### src/rtl/register_tree_pq_pkg.sv
// Shared types and sizing helpers for the register-tree priority queue.
package register_tree_pq_pkg;

   typedef enum logic {
      ST_IDLE,
      ST_SETTLE
   } state_e;

   typedef enum logic [1:0] {
      OP_NONE,
      OP_ENQ,
      OP_DEQ,
      OP_REP
   } op_e;

   // Number of tree levels needed to hold queue_size entries.
   function automatic int tree_depth(input int queue_size);
      return $clog2(queue_size + 1);
   endfunction

   // Nodes in a complete binary tree of tree_depth(queue_size) levels.
   function automatic int node_count(input int queue_size);
      return (1 << tree_depth(queue_size)) - 1;
   endfunction

   // Level of a node in the implicit array layout (root is level 0).
   function automatic int node_level(input int idx);
      return $clog2(idx + 2) - 1;
   endfunction

endpackage

### src/rtl/register_tree_cas_node.sv
// Combinational compare-swap of one parent against its two children.
// Nodes carry {valid, key}; an invalid node ranks below every valid key.
module register_tree_cas_node #(
   parameter int DATA_WIDTH = 16,
   parameter int MAX_HEAP   = 1
) (
   input  logic                  i_p_valid,
   input  logic [DATA_WIDTH-1:0] i_p_key,
   input  logic                  i_l_valid,
   input  logic [DATA_WIDTH-1:0] i_l_key,
   input  logic                  i_r_valid,
   input  logic [DATA_WIDTH-1:0] i_r_key,
   output logic                  o_p_valid,
   output logic [DATA_WIDTH-1:0] o_p_key,
   output logic                  o_l_valid,
   output logic [DATA_WIDTH-1:0] o_l_key,
   output logic                  o_r_valid,
   output logic [DATA_WIDTH-1:0] o_r_key
);

   // True when node a strictly outranks node b in the configured order.
   function automatic logic outranks(input logic a_valid, input logic [DATA_WIDTH-1:0] a_key,
                                     input logic b_valid, input logic [DATA_WIDTH-1:0] b_key);
      if (!a_valid) return 1'b0;
      if (!b_valid) return 1'b1;
      if (MAX_HEAP != 0) return (a_key > b_key);
      return (a_key < b_key);
   endfunction

   logic right_better;

   // Pick the better child (ties go left) and swap it up only if it strictly wins.
   always_comb begin
      o_p_valid = i_p_valid;
      o_p_key   = i_p_key;
      o_l_valid = i_l_valid;
      o_l_key   = i_l_key;
      o_r_valid = i_r_valid;
      o_r_key   = i_r_key;
      right_better = outranks(i_r_valid, i_r_key, i_l_valid, i_l_key);
      if (right_better) begin
         if (outranks(i_r_valid, i_r_key, i_p_valid, i_p_key)) begin
            o_p_valid = i_r_valid;
            o_p_key   = i_r_key;
            o_r_valid = i_p_valid;
            o_r_key   = i_p_key;
         end
      end else begin
         if (outranks(i_l_valid, i_l_key, i_p_valid, i_p_key)) begin
            o_p_valid = i_l_valid;
            o_p_key   = i_l_key;
            o_l_valid = i_p_valid;
            o_l_key   = i_p_key;
         end
      end
   end

endmodule

### src/rtl/register_tree_pq.sv
// Register-tree priority queue. Each operation edits the tree directly, then
// the queue stays busy for TREE_DEPTH cycles while even/odd compare-swap
// passes restore heap order, so the root is always correct when ready.
module register_tree_pq
   import register_tree_pq_pkg::*;
#(
   parameter int QUEUE_SIZE = 7,
   parameter int DATA_WIDTH = 16,
   parameter int MAX_HEAP   = 1
) (
   input  logic                             i_CLK,
   input  logic                             i_RST,
   input  logic                             i_wrt,
   input  logic                             i_read,
   input  logic [DATA_WIDTH-1:0]            i_data,
   output logic                             o_ready,
   output logic                             o_valid,
   output logic [DATA_WIDTH-1:0]            o_data,
   output logic                             o_full,
   output logic                             o_empty,
   output logic [$clog2(QUEUE_SIZE+1)-1:0]  o_count,
   output logic                             o_err
);

   localparam int TREE_DEPTH  = tree_depth(QUEUE_SIZE);
   localparam int NODES       = node_count(QUEUE_SIZE);
   localparam int NUM_PARENTS = (NODES - 1) / 2;
   localparam int CNT_W       = $clog2(QUEUE_SIZE + 1);
   localparam int SETTLE_W    = $clog2(TREE_DEPTH + 1);
   localparam int IDX_W       = $clog2(NODES);

   state_e                              state_q, state_d;
   logic [SETTLE_W-1:0]                 settle_q, settle_d;
   logic [CNT_W-1:0]                    count_q, count_d;
   logic                                err_q, err_d;
   logic [NODES-1:0]                    valid_q, valid_d;
   logic [NODES-1:0][DATA_WIDTH-1:0]    key_q, key_d;

   // Tree after the even-level pass, and after the following odd-level pass.
   logic [NODES-1:0]                    ev_valid, od_valid;
   logic [NODES-1:0][DATA_WIDTH-1:0]    ev_key, od_key;

   op_e              op;
   logic [IDX_W-1:0] free_idx;
   logic             is_full, is_empty;

   assign is_full  = (count_q == CNT_W'(QUEUE_SIZE));
   assign is_empty = (count_q == '0);

   // ---------------------------------------------------------------------
   // Even-level pass: parents at levels 0, 2, ... compare against children.
   // ---------------------------------------------------------------------
   genvar gi;
   generate
      for (gi = 0; gi < NUM_PARENTS; gi++) begin : g_even
         if (node_level(gi) % 2 == 0) begin : g_cas
            register_tree_cas_node #(
               .DATA_WIDTH (DATA_WIDTH),
               .MAX_HEAP   (MAX_HEAP)
            ) u_cas (
               .i_p_valid (valid_q[gi]),
               .i_p_key   (key_q[gi]),
               .i_l_valid (valid_q[2*gi+1]),
               .i_l_key   (key_q[2*gi+1]),
               .i_r_valid (valid_q[2*gi+2]),
               .i_r_key   (key_q[2*gi+2]),
               .o_p_valid (ev_valid[gi]),
               .o_p_key   (ev_key[gi]),
               .o_l_valid (ev_valid[2*gi+1]),
               .o_l_key   (ev_key[2*gi+1]),
               .o_r_valid (ev_valid[2*gi+2]),
               .o_r_key   (ev_key[2*gi+2])
            );
         end
      end

      // Nodes not touched by any even-level triple pass straight through.
      for (gi = 0; gi < NODES; gi++) begin : g_even_thru
         if (!((node_level(gi) % 2 == 0 && gi < NUM_PARENTS) || (node_level(gi) % 2 == 1))) begin : g_thru
            assign ev_valid[gi] = valid_q[gi];
            assign ev_key[gi]   = key_q[gi];
         end
      end

      // ------------------------------------------------------------------
      // Odd-level pass on the even-pass result.
      // ------------------------------------------------------------------
      for (gi = 0; gi < NUM_PARENTS; gi++) begin : g_odd
         if (node_level(gi) % 2 == 1) begin : g_cas
            register_tree_cas_node #(
               .DATA_WIDTH (DATA_WIDTH),
               .MAX_HEAP   (MAX_HEAP)
            ) u_cas (
               .i_p_valid (ev_valid[gi]),
               .i_p_key   (ev_key[gi]),
               .i_l_valid (ev_valid[2*gi+1]),
               .i_l_key   (ev_key[2*gi+1]),
               .i_r_valid (ev_valid[2*gi+2]),
               .i_r_key   (ev_key[2*gi+2]),
               .o_p_valid (od_valid[gi]),
               .o_p_key   (od_key[gi]),
               .o_l_valid (od_valid[2*gi+1]),
               .o_l_key   (od_key[2*gi+1]),
               .o_r_valid (od_valid[2*gi+2]),
               .o_r_key   (od_key[2*gi+2])
            );
         end
      end

      // Root and any node outside an odd-level triple pass straight through.
      for (gi = 0; gi < NODES; gi++) begin : g_odd_thru
         if (!((node_level(gi) % 2 == 1 && gi < NUM_PARENTS) || (node_level(gi) % 2 == 0 && gi > 0))) begin : g_thru
            assign od_valid[gi] = ev_valid[gi];
            assign od_key[gi]   = ev_key[gi];
         end
      end
   endgenerate

   // Lowest-index empty slot among the writable nodes.
   always_comb begin
      free_idx = '0;
      for (int n = QUEUE_SIZE - 1; n >= 0; n--) begin
         if (!valid_q[n]) free_idx = IDX_W'(n);
      end
   end

   // Decode the request; it only counts while the queue is idle.
   always_comb begin
      op = OP_NONE;
      if (state_q == ST_IDLE) begin
         case ({i_wrt, i_read})
            2'b10:   op = OP_ENQ;
            2'b01:   op = OP_DEQ;
            2'b11:   op = OP_REP;
            default: op = OP_NONE;
         endcase
      end
   end

   // Next-state: apply the operation in IDLE, run compare-swap passes in SETTLE.
   always_comb begin
      state_d  = state_q;
      settle_d = settle_q;
      count_d  = count_q;
      err_d    = 1'b0;
      valid_d  = valid_q;
      key_d    = key_q;
      if (state_q == ST_IDLE) begin
         if (op != OP_NONE) begin
            state_d  = ST_SETTLE;
            settle_d = SETTLE_W'(TREE_DEPTH);
         end
         case (op)
            OP_ENQ: begin
               if (is_full) begin
                  err_d = 1'b1;
               end else begin
                  valid_d[free_idx] = 1'b1;
                  key_d[free_idx]   = i_data;
                  count_d           = count_q + CNT_W'(1);
               end
            end
            OP_DEQ: begin
               if (is_empty) begin
                  err_d = 1'b1;
               end else begin
                  valid_d[0] = 1'b0;
                  key_d[0]   = '0;
                  count_d    = count_q - CNT_W'(1);
               end
            end
            OP_REP: begin
               // An empty tree has every node invalid, so the root is also the free slot.
               valid_d[0] = 1'b1;
               key_d[0]   = i_data;
               if (is_empty) count_d = CNT_W'(1);
            end
            OP_NONE: begin
            end
         endcase
      end else begin
         valid_d  = od_valid;
         key_d    = od_key;
         settle_d = settle_q - SETTLE_W'(1);
         if (settle_q == SETTLE_W'(1)) state_d = ST_IDLE;
      end
   end

   // State and tree registers with synchronous reset.
   always_ff @(posedge i_CLK) begin
      if (i_RST) begin
         state_q  <= ST_IDLE;
         settle_q <= '0;
         count_q  <= '0;
         err_q    <= 1'b0;
         valid_q  <= '0;
         key_q    <= '0;
      end else begin
         state_q  <= state_d;
         settle_q <= settle_d;
         count_q  <= count_d;
         err_q    <= err_d;
         valid_q  <= valid_d;
         key_q    <= key_d;
      end
   end

   assign o_ready = (state_q == ST_IDLE);
   assign o_valid = o_ready && !is_empty;
   assign o_data  = o_valid ? key_q[0] : '0;
   assign o_full  = is_full;
   assign o_empty = is_empty;
   assign o_count = count_q;
   assign o_err   = err_q;

endmodule

### config.mk
export PLATFORM = asap7
export DESIGN_NAME = register_tree_pq
export DESIGN_NICKNAME = d
export VERILOG_FILES = /design/src/rtl/register_tree_pq_pkg.sv /design/src/rtl/register_tree_cas_node.sv /design/src/rtl/register_tree_pq.sv
export SDC_FILE = /design/constraint.sdc
export NUM_CORES = 1
export LEC_CHECK = 0
export BUFFER_PORTS_ARGS = -buffer_cell BUFx4_ASAP7_75t_R
export CAP_MARGIN = 20
export CORE_MARGIN = 2
export CORE_UTILIZATION = 30
export CORNER = TC
export DETAILED_ROUTE_END_ITERATION = 8
export GPL_TIMING_DRIVEN = 0
export SYNTH_ARGS = -nofsm -noshare
export SYNTH_HDL_FRONTEND = slang
export SYNTH_SLANG_ARGS = --single-unit
### constraint.sdc
# times in ps, capacitances in fF
create_clock -name i_CLK -period 800 [get_ports i_CLK]
set_input_delay 40 -clock i_CLK [delete_from_list [all_inputs] [get_ports i_CLK]]
set_output_delay 40 -clock i_CLK [all_outputs]
set_load 0.5 [all_outputs]
### asap7_excerpts/config.mk
# From asap7/config.mk (excerpt)
# The design's config.mk overrides what is set with ?=.
export DONT_USE_CELLS          = *x1p*_ASAP7* *xp*_ASAP7*
export DONT_USE_CELLS          += SDF* ICG*
export IO_PLACER_H             ?= M4
export IO_PLACER_V             ?= M5
export PLACE_DENSITY ?= 0.60
export MIN_ROUTING_LAYER       ?= M2
export MIN_CLK_ROUTING_LAYER   ?= M4
export MAX_ROUTING_LAYER       ?= M7
### asap7_excerpts/tech.lef
# From asap7/lef/asap7_tech_1x_201209.lef (excerpt)
LAYER M1
  TYPE ROUTING ;
  DIRECTION VERTICAL ;
  PITCH 0.036 ;
  WIDTH 0.018 ;
END M1
LAYER M2
  TYPE ROUTING ;
  DIRECTION HORIZONTAL ;
  WIDTH 0.018 ;
  PITCH 0.045 0.036 ;
END M2
LAYER M3
  TYPE ROUTING ;
  DIRECTION VERTICAL ;
  PITCH 0.036 ;
  WIDTH 0.018 ;
END M3
LAYER M4
  TYPE ROUTING ;
  DIRECTION HORIZONTAL ;
  PITCH 0.048 ;
  WIDTH 0.024 ;
END M4
LAYER M5
  TYPE ROUTING ;
  DIRECTION VERTICAL ;
  PITCH 0.048 ;
  WIDTH 0.024 ;
END M5
LAYER M6
  TYPE ROUTING ;
  DIRECTION HORIZONTAL ;
  PITCH 0.064 ;
  WIDTH 0.032 ;
END M6
LAYER M7
  TYPE ROUTING ;
  DIRECTION VERTICAL ;
  PITCH 0.064 ;
  WIDTH 0.032 ;
  TYPE ROUTING ;
  DIRECTION VERTICAL ;
END M7
# From asap7/lef/asap7sc7p5t_28_R_1x_220121a.lef (excerpt)
SITE asap7sc7p5t
  CLASS CORE ;
  SIZE 0.054 BY 0.270 ;
END asap7sc7p5t
### asap7_excerpts/setRC.tcl
# From asap7/setRC.tcl (excerpt)
# kohm/um and fF/um, for estimates until the routed wires are extracted.
set_layer_rc -layer M2 -resistance 4.62311E-02 -capacitance 1.84542E-01
set_layer_rc -layer M3 -resistance 3.63251E-02 -capacitance 1.53955E-01
set_layer_rc -layer M4 -resistance 2.03083E-02 -capacitance 1.89434E-01
set_layer_rc -layer M5 -resistance 1.93005E-02 -capacitance 1.71593E-01
set_layer_rc -layer M6 -resistance 1.18619E-02 -capacitance 1.76146E-01
set_layer_rc -layer M7 -resistance 1.25311E-02 -capacitance 1.47030E-01
set_wire_rc -signal -resistance 3.23151E-02 -capacitance 1.73323E-01
set_wire_rc -clock -resistance 5.13971E-02 -capacitance 1.44549E-01
### asap7_excerpts/cells.lib
/* Excerpt of the cell library that the flow read, with its values unchanged. It holds, for a
   selection of cell families, the type with the most instances after synthesis (run 1). It also
   covers part of the worst setup path after layout (run 1). Delay tables are given for some arcs of
   that path. Where several tables fit an arc's edges, the slowest sets its delay; tables that set
   no delay on this path are left out. Further tables are examples, with their first few index
   points only. Units and nominal conditions, the same in each file, are given once. Everything else
   is left out. */
/* asap7/lib/NLDM/asap7sc7p5t_AO_RVT_TT_nldm_211120.lib.gz */
library (asap7sc7p5t_AO_RVT_TT_nldm_211120) {
  delay_model : table_lookup;
  capacitive_load_unit (1,ff);
  leakage_power_unit : "1pW";
  time_unit : "1ps";
  voltage_unit : "1V";
  nom_temperature : 25;
  nom_voltage : 0.7;
  operating_conditions (PVT_0P7V_25C) {
    process : 1;
    temperature : 25;
    voltage : 0.7;
  }
  cell (AO21x1_ASAP7_75t_R) {
    area : 0.08748;
    leakage_power () {
      value : 121.333;
    }
    pin (Y) {
      direction : output;
      function : "(A1 * A2) + (B)";
      max_capacitance : 46.08;
    }
    pin (A1) {
      direction : input;
      capacitance : 0.556025;
    }
    pin (A2) {
      direction : input;
      capacitance : 0.57002;
    }
    pin (B) {
      direction : input;
      capacitance : 0.570737;
    }
  }
}
/* asap7/lib/NLDM/asap7sc7p5t_INVBUF_RVT_TT_nldm_220122.lib.gz */
library (asap7sc7p5t_INVBUF_RVT_TT_nldm_211120) {
  cell (INVx1_ASAP7_75t_R) {
    area : 0.04374;
    leakage_power () {
      value : 51.1588;
    }
    pin (Y) {
      direction : output;
      function : "!A";
      max_capacitance : 46.08;
    }
    pin (A) {
      direction : input;
      capacitance : 0.619928;
    }
  }
}
/* asap7/lib/NLDM/asap7sc7p5t_SEQ_RVT_TT_nldm_220123.lib */
library (asap7sc7p5t_SEQ_RVT_TT_nldm_220123) {
  lu_table_template (delay_template_7x7) {
    variable_1 : input_net_transition;
    variable_2 : total_output_net_capacitance;
  }
  power_lut_template (passive_power_template_7x1) {
    variable_1 : input_transition_time;
  }
  cell (DFFHQNx1_ASAP7_75t_R) {
    area : 0.2916;
    leakage_power () {
      value : 229.737;
    }
    pin (QN) {
      direction : output;
      function : "IQN";
      max_capacitance : 46.08;
      timing () {
        related_pin : "CLK";
        timing_sense : non_unate;
        timing_type : rising_edge;
        cell_fall (delay_template_7x7) {
          index_1 ("5, 10, 20, 40, 80, 160, 320");
          index_2 ("0.72, 1.44, 2.88, 5.76, 11.52, 23.04, 46.08");
          values ( \
            "45.3965, 50.6291, 58.9449, 71.3712, 92.0028, 130.155, 205.035", \
            "47.1353, 52.3665, 60.6831, 73.1098, 93.7363, 131.906, 206.78", \
            "50.4067, 55.6394, 63.9543, 76.3841, 97.0178, 135.181, 210.049", \
            "56.0443, 61.2689, 69.5821, 82.014, 102.663, 140.816, 215.688", \
            "63.7522, 69.0054, 77.3232, 89.7627, 110.403, 148.556, 223.446", \
            "74.2208, 79.4393, 87.7537, 100.194, 120.85, 159.017, 233.905", \
            "88.24, 93.4425, 101.744, 114.199, 134.848, 173.039, 247.907" \
          );
        }
      }
    }
    pin (CLK) {
      direction : input;
      capacitance : 0.474736;
      internal_power () {
        when : "(!D * !QN)";
        fall_power (passive_power_template_7x1) {
          index_1 ("5, 10, 20");
          values ( \
            "0.573837, 0.570405, 0.564506" \
          );
        }
      }
    }
    pin (D) {
      direction : input;
      capacitance : 0.558822;
    }
    ff (IQN,IQNN) {
      clocked_on : "CLK";
      next_state : "!D";
    }
  }
}
/* asap7/lib/NLDM/asap7sc7p5t_SIMPLE_RVT_TT_nldm_211120.lib.gz */
library (asap7sc7p5t_SIMPLE_RVT_TT_nldm_211120) {
  lu_table_template (delay_template_7x7_x1) {
    variable_1 : input_net_transition;
    variable_2 : total_output_net_capacitance;
  }
  cell (AND2x2_ASAP7_75t_R) {
    area : 0.08748;
    leakage_power () {
      value : 149.786;
    }
    pin (Y) {
      direction : output;
      function : "(A * B)";
      max_capacitance : 92.16;
    }
    pin (A) {
      direction : input;
      capacitance : 0.483326;
    }
    pin (B) {
      direction : input;
      capacitance : 0.526322;
    }
  }
  cell (NAND2x1_ASAP7_75t_R) {
    area : 0.08748;
    leakage_power () {
      value : 91.2355;
    }
    pin (Y) {
      direction : output;
      function : "(!A) + (!B)";
      max_capacitance : 46.08;
    }
    pin (A) {
      direction : input;
      capacitance : 0.990183;
    }
    pin (B) {
      direction : input;
      capacitance : 0.990331;
    }
  }
  cell (OR4x1_ASAP7_75t_R) {
    area : 0.10206;
    pin (Y) {
      direction : output;
      function : "(A) + (B) + (C) + (D)";
      max_capacitance : 46.08;
      timing () {
        related_pin : "B";
        timing_sense : positive_unate;
        timing_type : combinational;
        cell_fall (delay_template_7x7_x1) {
          index_1 ("5, 10, 20, 40, 80, 160, 320");
          index_2 ("0.72, 1.44, 2.88, 5.76, 11.52, 23.04, 46.08");
          values ( \
            "34.338, 38.4063, 45.0185, 56.0514, 75.7499, 113.464, 188.187", \
            "35.3552, 39.434, 46.0291, 57.0658, 76.7878, 114.492, 189.221", \
            "37.5363, 41.6042, 48.1986, 59.2439, 78.9521, 116.69, 191.4", \
            "42.1769, 46.2311, 52.866, 63.899, 83.5631, 121.275, 196.013", \
            "49.3899, 53.6617, 60.4896, 71.8317, 91.7006, 129.451, 204.191", \
            "60.6361, 65.0833, 72.185, 83.6649, 103.801, 142.077, 216.887", \
            "78.3083, 83.2131, 90.7215, 102.581, 122.955, 161.18, 236.412" \
          );
        }
      }
    }
    pin (A) {
      direction : input;
      capacitance : 0.596175;
    }
    pin (B) {
      direction : input;
      capacitance : 0.551855;
    }
    pin (C) {
      direction : input;
      capacitance : 0.547777;
    }
    pin (D) {
      direction : input;
      capacitance : 0.567232;
    }
  }
  cell (XOR2x2_ASAP7_75t_R) {
    area : 0.16038;
    pin (Y) {
      direction : output;
      function : "(A * !B) + (!A * B)";
      max_capacitance : 92.16;
      timing () {
        related_pin : "A";
        timing_sense : positive_unate;
        timing_type : combinational;
        when : "!B";
        cell_fall (delay_template_7x7_x1) {
          index_1 ("5, 10, 20, 40, 80, 160, 320");
          index_2 ("1.44, 2.88, 5.76, 11.52, 23.04, 46.08, 92.16");
          values ( \
            "26.1759, 29.8043, 35.7132, 45.9602, 65.1221, 102.716, 177.642", \
            "27.5639, 31.1877, 37.0978, 47.3571, 66.5034, 104.11, 179.029", \
            "30.7629, 34.3756, 40.287, 50.5458, 69.7226, 107.319, 182.252", \
            "37.2892, 40.904, 46.8308, 57.1119, 76.2887, 113.86, 188.787", \
            "47.2866, 51.0769, 57.1851, 67.6485, 86.8907, 124.51, 199.455", \
            "60.94, 65.0795, 71.4726, 82.0373, 101.366, 139.153, 214.097", \
            "79.6934, 84.3807, 91.3588, 102.344, 121.768, 159.486, 234.448" \
          );
        }
      }
    }
    pin (A) {
      direction : input;
      capacitance : 0.920837;
    }
    pin (B) {
      direction : input;
      capacitance : 0.972031;
    }
  }
}
Cells and area after synthesis (run 1), for the excerpt's cell types
Cells by type
  AO21x1: number 183, total area 16.009 µm²
  INVx1: number 141, total area 6.167 µm²
  NAND2x1: number 134, total area 11.722 µm²
  AND2x2: number 131, total area 11.460 µm²
  DFFHQNx1: number 126, total area 36.742 µm²
  XOR2x2: number 15, total area 2.406 µm²
  OR4x1: number 13, total area 1.327 µm²
  other types (38): number 978, total area 111.508 µm²
  total: number 1721, total area 197.340 µm²

Slew, load and delay along the final worst setup path (run 1)
Extracted parasitics: loads include the wires, and delays are computed at the effective capacitance, not at the whole load.
Launch
  path kind: reg2reg
  clock arrival at the launching flip-flop: 81.2 ps
Arc by arc
  DFFHQNx1: pins CLK->QN, transitions rise->fall, wire delay to the input 0.0 ps, input transition 13.6 ps, load capacitance 6.56 fF, arc delay 76.5 ps
  XOR2x2: pins A->Y, transitions fall->fall, wire delay to the input 1.9 ps, input transition 61.1 ps, load capacitance 0.72 fF, arc delay 40.7 ps
  OR4x1: pins C->Y, transitions fall->fall, wire delay to the input 0.1 ps, input transition 10.6 ps, load capacitance 1.55 fF, arc delay 41.7 ps
  INVx1: pins A->Y, transitions fall->rise, wire delay to the input 0.1 ps, input transition 20.1 ps, load capacitance 0.58 fF, arc delay 10.9 ps
  AO221x2: pins A1->Y, transitions rise->rise, wire delay to the input 0.0 ps, input transition 11.4 ps, load capacitance 3.91 fF, arc delay 39.7 ps
  AOI211x1: pins A1->Y, transitions rise->fall, wire delay to the input 0.6 ps, input transition 26.5 ps, load capacitance 6.95 fF, arc delay 54.6 ps
  OR4x1: pins B->Y, transitions fall->fall, wire delay to the input 0.6 ps, input transition 99.9 ps, load capacitance 1.29 fF, arc delay 55.6 ps
  BUFx6f: pins A->Y, transitions fall->fall, wire delay to the input 0.1 ps, input transition 19.8 ps, load capacitance 12.12 fF, arc delay 26.7 ps
  BUFx6f: pins A->Y, transitions fall->fall, wire delay to the input 1.8 ps, input transition 20.6 ps, load capacitance 10.52 fF, arc delay 25.5 ps
  AOI21x1: pins A2->Y, transitions fall->rise, wire delay to the input 2.8 ps, input transition 20.5 ps, load capacitance 4.26 fF, arc delay 28.0 ps
  XNOR2x2: pins B->Y, transitions rise->fall, wire delay to the input 0.8 ps, input transition 44.8 ps, load capacitance 1.13 fF, arc delay 42.0 ps
  OR4x1: pins B->Y, transitions fall->fall, wire delay to the input 0.1 ps, input transition 11.0 ps, load capacitance 0.70 fF, arc delay 35.4 ps
  OR5x1: pins E->Y, transitions fall->fall, wire delay to the input 0.1 ps, input transition 13.6 ps, load capacitance 1.86 fF, arc delay 53.7 ps
  NOR3x1: pins C->Y, transitions fall->rise, wire delay to the input 0.4 ps, input transition 25.3 ps, load capacitance 0.67 fF, arc delay 16.4 ps
  AO21x1: pins B->Y, transitions rise->rise, wire delay to the input 0.1 ps, input transition 21.8 ps, load capacitance 0.68 fF, arc delay 18.7 ps
  BUFx3: pins A->Y, transitions rise->rise, wire delay to the input 0.1 ps, input transition 10.8 ps, load capacitance 6.63 fF, arc delay 24.9 ps
  OAI21x1: pins A1->Y, transitions rise->fall, wire delay to the input 0.5 ps, input transition 24.4 ps, load capacitance 6.28 fF, arc delay 27.9 ps
  BUFx2: pins A->Y, transitions fall->fall, wire delay to the input 0.7 ps, input transition 45.4 ps, load capacitance 7.75 fF, arc delay 42.9 ps
  OA211x2: pins B->Y, transitions fall->fall, wire delay to the input 1.2 ps, input transition 32.8 ps, load capacitance 1.14 fF, arc delay 44.2 ps
  AOI211x1: pins B->Y, transitions fall->rise, wire delay to the input 0.1 ps, input transition 14.3 ps, load capacitance 0.87 fF, arc delay 16.1 ps
At the end point
  arrival time: 815.2 ps
  required time: 861.6 ps
  slack: 46.4 ps

==> results of run 1 <==
[routing by layer]
layer  vias to the layer above  GRT usage, %
M1                        6250             -
M2                        9612          19.0
M3                        1266          17.4
M4                         126          2.12
M5                           2          1.84
M6                           0             0
M7                           -             0
[state kept, by name, summed over array words and instances (netlist names)]
signal,cells
o_count,3
ev_key,64
valid_q,7
state_q,1
o_err,1
key_q,48
settle_q,2
[critical path, delay by kind of cell (launching register included)]
kind            cells  cell delay [ps]
buf+inv             5              131
compound gates      7              229
flops               1               76
xor+xnor            2               83
simple gates        5              203
[cells in the mapped netlist (all sizes together) (4+ instances only)]
| library cell | n |
|---|---|
| AND2 | 131 |
| AND3 | 34 |
| AND4 | 22 |
| AND5 | 22 |
| AO21 | 183 |
| AO211 | 6 |
| AO22 | 31 |
| AO221 | 33 |
| AO32 | 36 |
| AOI21 | 78 |
| AOI211 | 39 |
| AOI22 | 13 |
| BUF | 161 |
| DFFHQN | 126 |
| INV | 142 |
| MAJ | 29 |
| NAND2 | 134 |
| NOR2 | 78 |
| NOR3 | 4 |
| OA21 | 48 |
| OA211 | 76 |
| OA22 | 14 |
| OA31 | 4 |
| OAI21 | 27 |
| OR2 | 29 |
| OR3 | 86 |
| OR4 | 13 |
| OR5 | 13 |
| XNOR2 | 81 |
| XOR2 | 15 |
[worst paths after layout]
path,from,to,slack [ps],cells after the start
worst max-delay path,key_q[23],ev_key[103],46,19
worst min-delay path,i_data[0],ev_key[64],13,4
worst max register to register,key_q[23],ev_key[103],46,19
worst min register to register,ev_key[109],ev_key[109],64,1
[cells by family after synthesis]
group,synth area share (%)
buffers and inverters,9.71
and+or+nand+nor,26.3
DFF,18.6
AOI/OAI and AO/OA,35.6
adders and majority gates,1.93
xor gates and xnor gates,7.83
[power by group through the flow]
| stage | registers, W | logic [W] | clock network (W) |
|---|---|---|---|
| 2_1_floorplan | 0.000216 | 0.000318 | 0 |
| 3_3_place_gp | 0.000217 | 0.000372 | 0 |
| 3_5_place_dp | 0.000217 | 0.000373 | 0 |
| 4_1_cts | 0.000212 | 0.000374 | 0.000294 |
| 5_1_grt | 0.000213 | 0.000391 | 0.000299 |
| 6_report | 0.000212 | 0.000380 | 0.000291 |
[through the flow]
step / area (µm²) / total power (W) / setup WS (ps) / utilization [%] / hold WS (ps)
after floorplan: 197 / 0.000534 / 137 / - / 59.0
after global placement: 208 / 0.000589 / 58.8 / 32.1 / 63.5
after detailed placement: 208 / 0.000591 / 61.0 / 32.1 / 63.4
after CTS: 216 / 0.000880 / 53.3 / 33.3 / 8.40
after global routing: 216 / 0.000902 / 31.0 / 33.3 / 11.5
final: 216 / 0.000883 / 46.4 / 33.3 / 13.1
[layout make-up]
type | count | area, µm²
plain buffers | 161 | 12.9
clock buffers | 27 | 7.38
clock inverters | 5 | 0.394
fillers | 3087 | 432
inverters | 142 | 6.23
multi-input cells | 1292 | 141
flip-flops and latches | 126 | 36.7
well taps | 236 | 6.88
repair buffers | 41 | 4.18
==> impl_metrics.env, run 1 <==
export IMPL_postCtsHoldBufs=0
export IMPL_placement_rows=94
export IMPL_die_w_um=29.6
export IMPL_syn_to_final_growth_pct=9.55
export IMPL_p_sw_w=0.000306
export IMPL_powerDensity_mw_per_mm2=4080
export IMPL_wl_m2_um=2370
export IMPL_clk_latency_ps=82
export IMPL_instances_no_fill=2030
export IMPL_clock_skew_ps=6.85
export IMPL_relSlewSlack_pct=68.7
export IMPL_wl_per_cell_um=3.15
export IMPL_tightest_slew_ps=100
export IMPL_die_height_um=29.6
export IMPL_netlist_area_leader_share_pct=18.6
export IMPL_ys_flop_type="DFFHQNx1"
export IMPL_maxCapViolations=0
export IMPL_hold_class="in -> reg"
export IMPL_power_frac_clock_pct=33.0
export IMPL_drive_above_1_share_pct=37.5
export IMPL_routed_wl_m4_um=656
export IMPL_remaining_drc_errors=0
export IMPL_fmax_mhz=1330
export IMPL_crit_top_cell="OR4x1"
export IMPL_rsz0062_at_grt="no"
export IMPL_post_cts_setup_buffers=0
export IMPL_fin_crit_sh_pct=94.2
export IMPL_firstDrtPassIters=4
export IMPL_fp_coreArea_um2=648
export IMPL_period_needed_ps=754
export IMPL_cp_max_fo=10
export IMPL_vias_per_cell=8.50
export IMPL_seq_area_frac_synth_pct=18.6
export IMPL_cp_required_ps=862
export IMPL_netlist_area_um2=197
export IMPL_ys_seq_elements=126
export IMPL_cts_buffers=17
export IMPL_outcome="finished, final reports clean"
export IMPL_p_int_w=0.000577
export IMPL_ant_nets=0
export IMPL_ys_top_cells_by_area="DFFHQNx1 (19%), AO21x1 (8.1%), XNOR2x2 (6.3%), NAND2x1 (5.9%), AND2x2 (5.8%)"
export IMPL_ctsLongestPathBuffers=2
export IMPL_boundaryPins=44
export IMPL_place_gp_congestion=0.622
export IMPL_grt_usage_pct=8.37
export IMPL_startpoint_type="flip-flop"
export IMPL_cts_tree="built"
export IMPL_hold_viol=0
export IMPL_grt_max_degree=17
export IMPL_grt_pass1_wl_um=9100
export IMPL_routed_wl_um=6390
export IMPL_cts_max_level=4
export IMPL_power_frac_comb_pct=43.0
export IMPL_vdd_drop_max_uv=1760
export IMPL_placedCellCount=1998
export IMPL_vias=17256
export IMPL_cp_arrival_ps=815
export IMPL_final_nets=1801
export IMPL_async_reset_ff_share_pct=0
export IMPL_clk_pin_slew_ps=14
export IMPL_dp_hpwl_um=5130
export IMPL_grt_overflow_total=0
export IMPL_avgSynthCellArea_um2=0.115
export IMPL_layout_commonest_cell="AO21x1"
export IMPL_port_buffers=41
export IMPL_final_cell_mix="AO21x1 (183), INVx1 (141), NAND2x1 (134)"
export IMPL_crit_chain="XOR2x2 > OR4x1 > INVx1 > AO221x2 > AOI211x1 > OR4x1 > BUFx6f > BUFx6f > AOI21x1 > XNOR2x2 > OR4x1 > OR5x1 > NOR3x1 > AO21x1 > BUFx3 > OAI21x1 > BUFx2 > OA211x2 > AOI211x1"
export IMPL_p_seq_share_pct=24.0
export IMPL_p_leak_nw=211
export IMPL_endpoint_kind="flip-flop"
export IMPL_cp_slowest_cell="DFFHQNx1"
export IMPL_max_stage_delay_ps=76
export IMPL_yosys_warnings=1
export IMPL_synth_nets=1741
export IMPL_cts_sinks=126
export IMPL_postSynthCellCount=1721
export IMPL_antenna_cells=0
export IMPL_slew_violations=0
export IMPL_criticalPathCategory="reg -> reg"
export IMPL_first_global_vias=14611
export IMPL_setup_tns_ps=0
export IMPL_setup_violations=0
export IMPL_yosysTopAreaCell="DFFHQNx1"
export IMPL_yosysUniqueCellTypes=45
export IMPL_cts_resized_gates=0
export IMPL_root_buffer="BUFx8"
export IMPL_die_area_um2=879
export IMPL_start_util_pct=30.4
export IMPL_netSwitchingFraction_pct=34.6
export IMPL_wl_m3_um=3180
export IMPL_first_iter_violations=363
Power figures use the tool's default switching activity.
==> run 2: changes to the inputs <==
--- a/config.mk
+++ b/config.mk
@@ -8,10 +8,13 @@
 export BUFFER_PORTS_ARGS = -buffer_cell BUFx4_ASAP7_75t_R
 export CAP_MARGIN = 20
 export CORE_MARGIN = 2
-export CORE_UTILIZATION = 30
+export CORE_UTILIZATION = 47
 export CORNER = TC
 export DETAILED_ROUTE_END_ITERATION = 8
 export GPL_TIMING_DRIVEN = 0
+export PLACE_DENSITY = 0.65
+export SKIP_LAST_GASP = 1
+export SLEW_MARGIN = 10
 export SYNTH_ARGS = -nofsm -noshare
 export SYNTH_HDL_FRONTEND = slang
 export SYNTH_SLANG_ARGS = --single-unit
==> run 2 against run 1 <==
Combinational power about the same. Sequential power about the same. Register-to-register slack worse by 3 ps. Hold slack worse by 8.7 ps. Non-clock buffer count up 2. Count of clock-buffer cells in the layout up 1.
==> impl_metrics.env, run 2 (synthesis results as in run 1) <==
export IMPL_boundaryPins=44
export IMPL_first_iter_violations=441
export IMPL_layout_commonest_cell="AO21x1"
export IMPL_place_gp_congestion=0.632
export IMPL_hold_end="ev_key[61]"
export IMPL_wl_m3_um=3100
export IMPL_maxCapViolations=0
export IMPL_die_height_um=24.5
export IMPL_fp_coreArea_um2=413
export IMPL_firstDrtPassIters=4
export IMPL_dpl_worst_slack_ps=60.7
export IMPL_clk_pin_slew_ps=15
export IMPL_crit_path_start="key_q[23]"
export IMPL_period_needed_ps=757
export IMPL_routed_wl_m4_um=673
export IMPL_vdd_drop_max_uv=1270
export IMPL_hold_path_depth=4
export IMPL_cts_tree="built"
export IMPL_wl_m2_um=2170
export IMPL_fin_util_pct=51.0
export IMPL_tightest_slew_ps=104
export IMPL_hold_class="in -> reg"
export IMPL_p_leak_nw=205
export IMPL_fin_crit_sh_pct=94.6
export IMPL_final_cell_mix="AO21x1 (183), INVx1 (141), NAND2x1 (134)"
export IMPL_r2r_end="ev_key[107]"
export IMPL_fin_ws_ps=43.1
export IMPL_placement_rows=75
export IMPL_cp_arrival_ps=828
export IMPL_rsz0062_at_grt="no"
export IMPL_cts_buffers=17
export IMPL_fmax_mhz=1320
export IMPL_die_w_um=24.5
export IMPL_syn_to_final_growth_pct=6.72
export IMPL_hold_start="i_data[13]"
export IMPL_ctsLongestPathBuffers=2
export IMPL_hold_viol=0
export IMPL_setup_tns_ps=0
export IMPL_outcome="finished, final reports clean"
export IMPL_rr_worst_depth=19
export IMPL_first_global_vias=14333
export IMPL_antenna_cells=0
export IMPL_die_area_um2=600
export IMPL_vias=17157
export IMPL_clk_latency_ps=91
export IMPL_wl_per_cell_um=3.13
export IMPL_cts_sinks=126
export IMPL_holdWs_ps=4.43
export IMPL_grt_max_degree=17
export IMPL_clock_skew_ps=5.88
export IMPL_remaining_drc_errors=0
export IMPL_relSlewSlack_pct=67.5
export IMPL_r2r_start="key_q[23]"
export IMPL_grt_pass1_wl_um=8690
export IMPL_startpoint_type="flip-flop"
export IMPL_setup_violations=0
export IMPL_powerDensity_mw_per_mm2=3680
export IMPL_post_cts_setup_buffers=0
export IMPL_port_buffers=41
export IMPL_drive_above_1_share_pct=37.4
export IMPL_vias_per_cell=8.83
export IMPL_cp_required_ps=871
export IMPL_rrSetupSlack_ps=43
export IMPL_root_buffer="BUFx4"
export IMPL_grt_usage_pct=11.9
export IMPL_criticalPathCategory="reg -> reg"
export IMPL_start_util_pct=47.7
export IMPL_cts_max_level=4
export IMPL_slew_violations=0
export IMPL_cp_max_fo=10
export IMPL_ant_nets=0
export IMPL_final_nets=1803
export IMPL_routed_wl_um=6090
export IMPL_grt_overflow_total=0
export IMPL_dp_hpwl_um=4860
export IMPL_cts_resized_gates=0
export IMPL_largest_reg_flops=64
export IMPL_endpoint_kind="flip-flop"
export IMPL_fillerInstances=2232
## run 2: cell count changes in the layout (fill, tap and decap cells not counted), sizes merged
cell,before,now
INV,147,142
BUF,229,232
## run 2: final cells by class
class	instances	area (µm²)	area share [%]
inverter	142	6.23	2.96
clock buffer	28	4.56	2.17
buffer	161	12.9	6.14
sequential	126	36.7	17.4
timing repair buffer	43	4.33	2.06
multi-input combinational	1292	141	67.2
tap	150	4.37	2.08
## run 2: routing by layer
layer	track usage [%]	share of wire [%]	vias to the layer above
M7	0	0	-
M1	-	-	6250
M5	2.50	2.5	2
M4	2.90	11	134
M3	25.5	51	1261
M6	0	0	0
M2	26.6	36	9510
## run 2: per-stage QoR
stage,total power (W),instance area [µm²],std cells
floorplan,0.000534,197,1721
global placement,0.000587,206,1912
detailed placement,0.000588,206,1912
CTS,0.000771,211,1941
global route,0.000796,211,1942
finish,0.000776,211,1942
## run 2: how the worst max path moves through the flow
stage / end / cells after the start
finish: ev_key[107] / 19
global route: ev_key[107] / 19
CTS: ev_key[107] / 19
detailed placement: ev_key[107] / 19
global placement: ev_key[109] / 19
floorplan: ev_key[107] / 19
## run 2: critical path, cell delays in order (launching register included)
cell and delay (ps):
DFFHQNx1 76, XOR2x2 40, OR4x1 42, INVx1 11, AO221x2 40, AOI211x1 56, OR4x1 56, BUFx6f 27
BUFx6f 26, AOI21x1 27, XNOR2x2 42, OR4x1 35, OR5x1 53, NOR3x1 16, AO21x1 19, BUFx3 25
OAI21x1 29, BUFx2 44, OA211x2 47, AOI211x1 16
## run 2: where the power goes
group          leakage, nW  total [W]  switching [W]  internal, W
combinational          171   0.000378       0.000201     0.000176
sequential            27.9   0.000212     0.00000748     0.000204
clock                 6.46   0.000187      0.0000747     0.000112
total                  205   0.000776       0.000284     0.000492
## run 2: timing repair
action,in CTS,in global routing
hold buffers,1,1
setup endpoints to repair,0,0
hold endpoints to repair,2,1
==> run 3: changes to the inputs <==
--- a/config.mk
+++ b/config.mk
@@ -12,7 +12,7 @@
 export CORNER = TC
 export DETAILED_ROUTE_END_ITERATION = 8
 export GPL_TIMING_DRIVEN = 0
-export PLACE_DENSITY = 0.65
+export PLACE_DENSITY = 0.68
 export SKIP_LAST_GASP = 1
 export SLEW_MARGIN = 10
 export SYNTH_ARGS = -nofsm -noshare
==> constraint.sdc (replaced) <==
# times in ps, capacitances in fF
create_clock -name i_CLK -period 620 [get_ports i_CLK]
set_input_delay 31 -clock i_CLK [delete_from_list [all_inputs] [get_ports i_CLK]]
set_output_delay 31 -clock i_CLK [all_outputs]
set_load 0.5 [all_outputs]
==> run 3 against run 2 <==
The flow now finishes with violations (negative setup slack). Count of clock-buffer cells in the layout down 5. Critical endpoint is now key_q[25]. First-iteration DRC count is 24% higher. Routed wire length grew 5.0%. Power grew 46%. Largest cell class unchanged. Hold slack improved by 1.7 ps. Combinational power grew 44%. Largest power group unchanged. Clock skew increased by 0.76 ps. Register-to-register slack worse by 89 ps. Global-route usage increased by 0.50 points. Die area stayed put.
==> impl_metrics.env, run 3 (synthesis results as in run 1) <==
export IMPL_dpl_cell_area_um2=207
export IMPL_ant_nets=0
export IMPL_cp_max_fo=6
export IMPL_fp_coreArea_um2=413
export IMPL_hold_class="in -> reg"
export IMPL_first_iter_violations=549
export IMPL_ctsLongestPathBuffers=2
export IMPL_layout_commonest_cell="AO21x1"
export IMPL_cts_buffers=17
export IMPL_start_util_pct=47.7
export IMPL_port_buffers=41
export IMPL_antenna_cells=0
export IMPL_maxCapViolations=0
export IMPL_wl_per_cell_um=3.11
export IMPL_die_area_um2=600
export IMPL_syn_to_final_growth_pct=16.3
export IMPL_dp_hpwl_um=4810
export IMPL_die_w_um=24.5
export IMPL_setup_tns_ps=-3729
export IMPL_violations="negative setup slack"
export IMPL_firstDrtPassIters=4
export IMPL_cts_sinks=126
export IMPL_final_cell_mix="AO21x1 (177), INVx1 (138), NAND2x1 (128)"
export IMPL_place_gp_congestion=0.649
export IMPL_hold_viol=0
export IMPL_placement_rows=75
export IMPL_slew_violations=0
export IMPL_placedCellCount=1912
export IMPL_outcome="complete, but fails checks"
export IMPL_fin_crit_sh_pct=107
export IMPL_routed_wl_um=6390
export IMPL_vias_per_cell=8.78
export IMPL_cp_arrival_ps=739
export IMPL_rsz0062_at_grt="yes"
export IMPL_root_buffer="BUFx4"
export IMPL_cts_max_level=4
export IMPL_grt_usage_pct=12.4
export IMPL_boundaryPins=44
export IMPL_powerDensity_mw_per_mm2=4920
export IMPL_startpoint_type="flip-flop"
export IMPL_clock_skew_ps=6.64
export IMPL_criticalPathCategory="reg -> reg"
export IMPL_p_leak_nw=247
export IMPL_fin_ws_ps=-46.0
export IMPL_largest_reg_flops=64
export IMPL_endpoint_kind="flip-flop"
export IMPL_setup_violations=100
export IMPL_clk_latency_ps=93
export IMPL_power_total_w=0.00113
export IMPL_cts_tree="built"
export IMPL_stdcell_area_um2=230
export IMPL_period_needed_ps=666
export IMPL_tightest_slew_ps=87.8
export IMPL_fmax_mhz=1500
export IMPL_drive_above_1_share_pct=43.2
export IMPL_vdd_drop_max_uv=1580
export IMPL_grt_overflow_total=0
export IMPL_clk_pin_slew_ps=16
export IMPL_relSlewSlack_pct=72.6
export IMPL_cp_required_ps=693
export IMPL_final_nets=1915
export IMPL_die_height_um=24.5
export IMPL_first_global_vias=15124
export IMPL_holdWs_ps=6.11
export IMPL_grt_max_degree=17
export IMPL_instances_no_fill=2058
export IMPL_grt_pass1_wl_um=9080
export IMPL_vias=18077
export IMPL_remaining_drc_errors=0
run 3: cell types whose count changed in the layout (fill, tap and decap cells not counted), sizes merged:
cell  previous run  this run
BUF            232       339
INV            142       151
run 3: final timing paths:
path	start	to	slack [ps]	cells after the start
max reg2reg	key_q[22]	key_q[25]	-46	19
max	key_q[22]	key_q[25]	-46	19
min	i_data[5]	key_q[5]	6	4
min reg2reg	ev_key[109]	ev_key[109]	64	1
run 3: critical path: stages (launching register included):
cell	delay, ps
DFFHQNx1	72
XNOR2x2	43
OA211x2	36
OA211x2	40
AND5x2	29
OR2x2	28
OR3x1	42
BUFx6f	28
OR3x1	35
AND2x2	23
OR5x1	61
BUFx3	27
NOR2x1	10
AO32x1	31
BUFx3	25
NOR2x2	19
BUFx6f	27
OR3x1	29
AO21x1	25
AOI21x1	14
run 3: report_power, final:
group	switching (W)	internal, W	total (W)
combinational	0.000276	0.000268	0.000544
clock	0.000117	0.000197	0.000313
sequential	0.00000989	0.000263	0.000273
run 3: metrics by stage:
stage                     setup WS (ps)  utilization (%)
final                             -46.0             55.5
after global routing              -54.4             55.5
after CTS                         -37.9             54.1
after detailed placement           -107             50.1
after global placement             -105             50.1
after floorplan                   -28.6                -
run 3: area by class of cell:
cell class / count / area, µm²
fill: 2211 / 184
buffer: 158 / 16.1
tap: 150 / 4.37
clock inverter: 9 / 0.714
sequential: 126 / 36.8
multi-input combinational: 1292 / 144
clock buffer: 23 / 5.53
timing repair buffer: 158 / 15.9
inverter: 142 / 6.27
run 3: metal layers:
metal	routed length, µm	vias to the layer above	global-route usage [%]	part of all wire, %
M1	-	6479	-	-
M2	2170	9892	27.1	34
M3	3200	1514	26.1	50
M4	791	192	3.58	12
M5	229	0	3.39	3.6
M6	0	0	0	0
M7	0	-	0	0
run 3: timing repair:
item	4_1_cts	5_1_grt
pin swaps	59	62
hold buffers	10	2
setup buffers	54	38
resized for setup	111	44
setup endpoints to repair	100	100
hold endpoints to repair	18	2
gates cloned	11	2
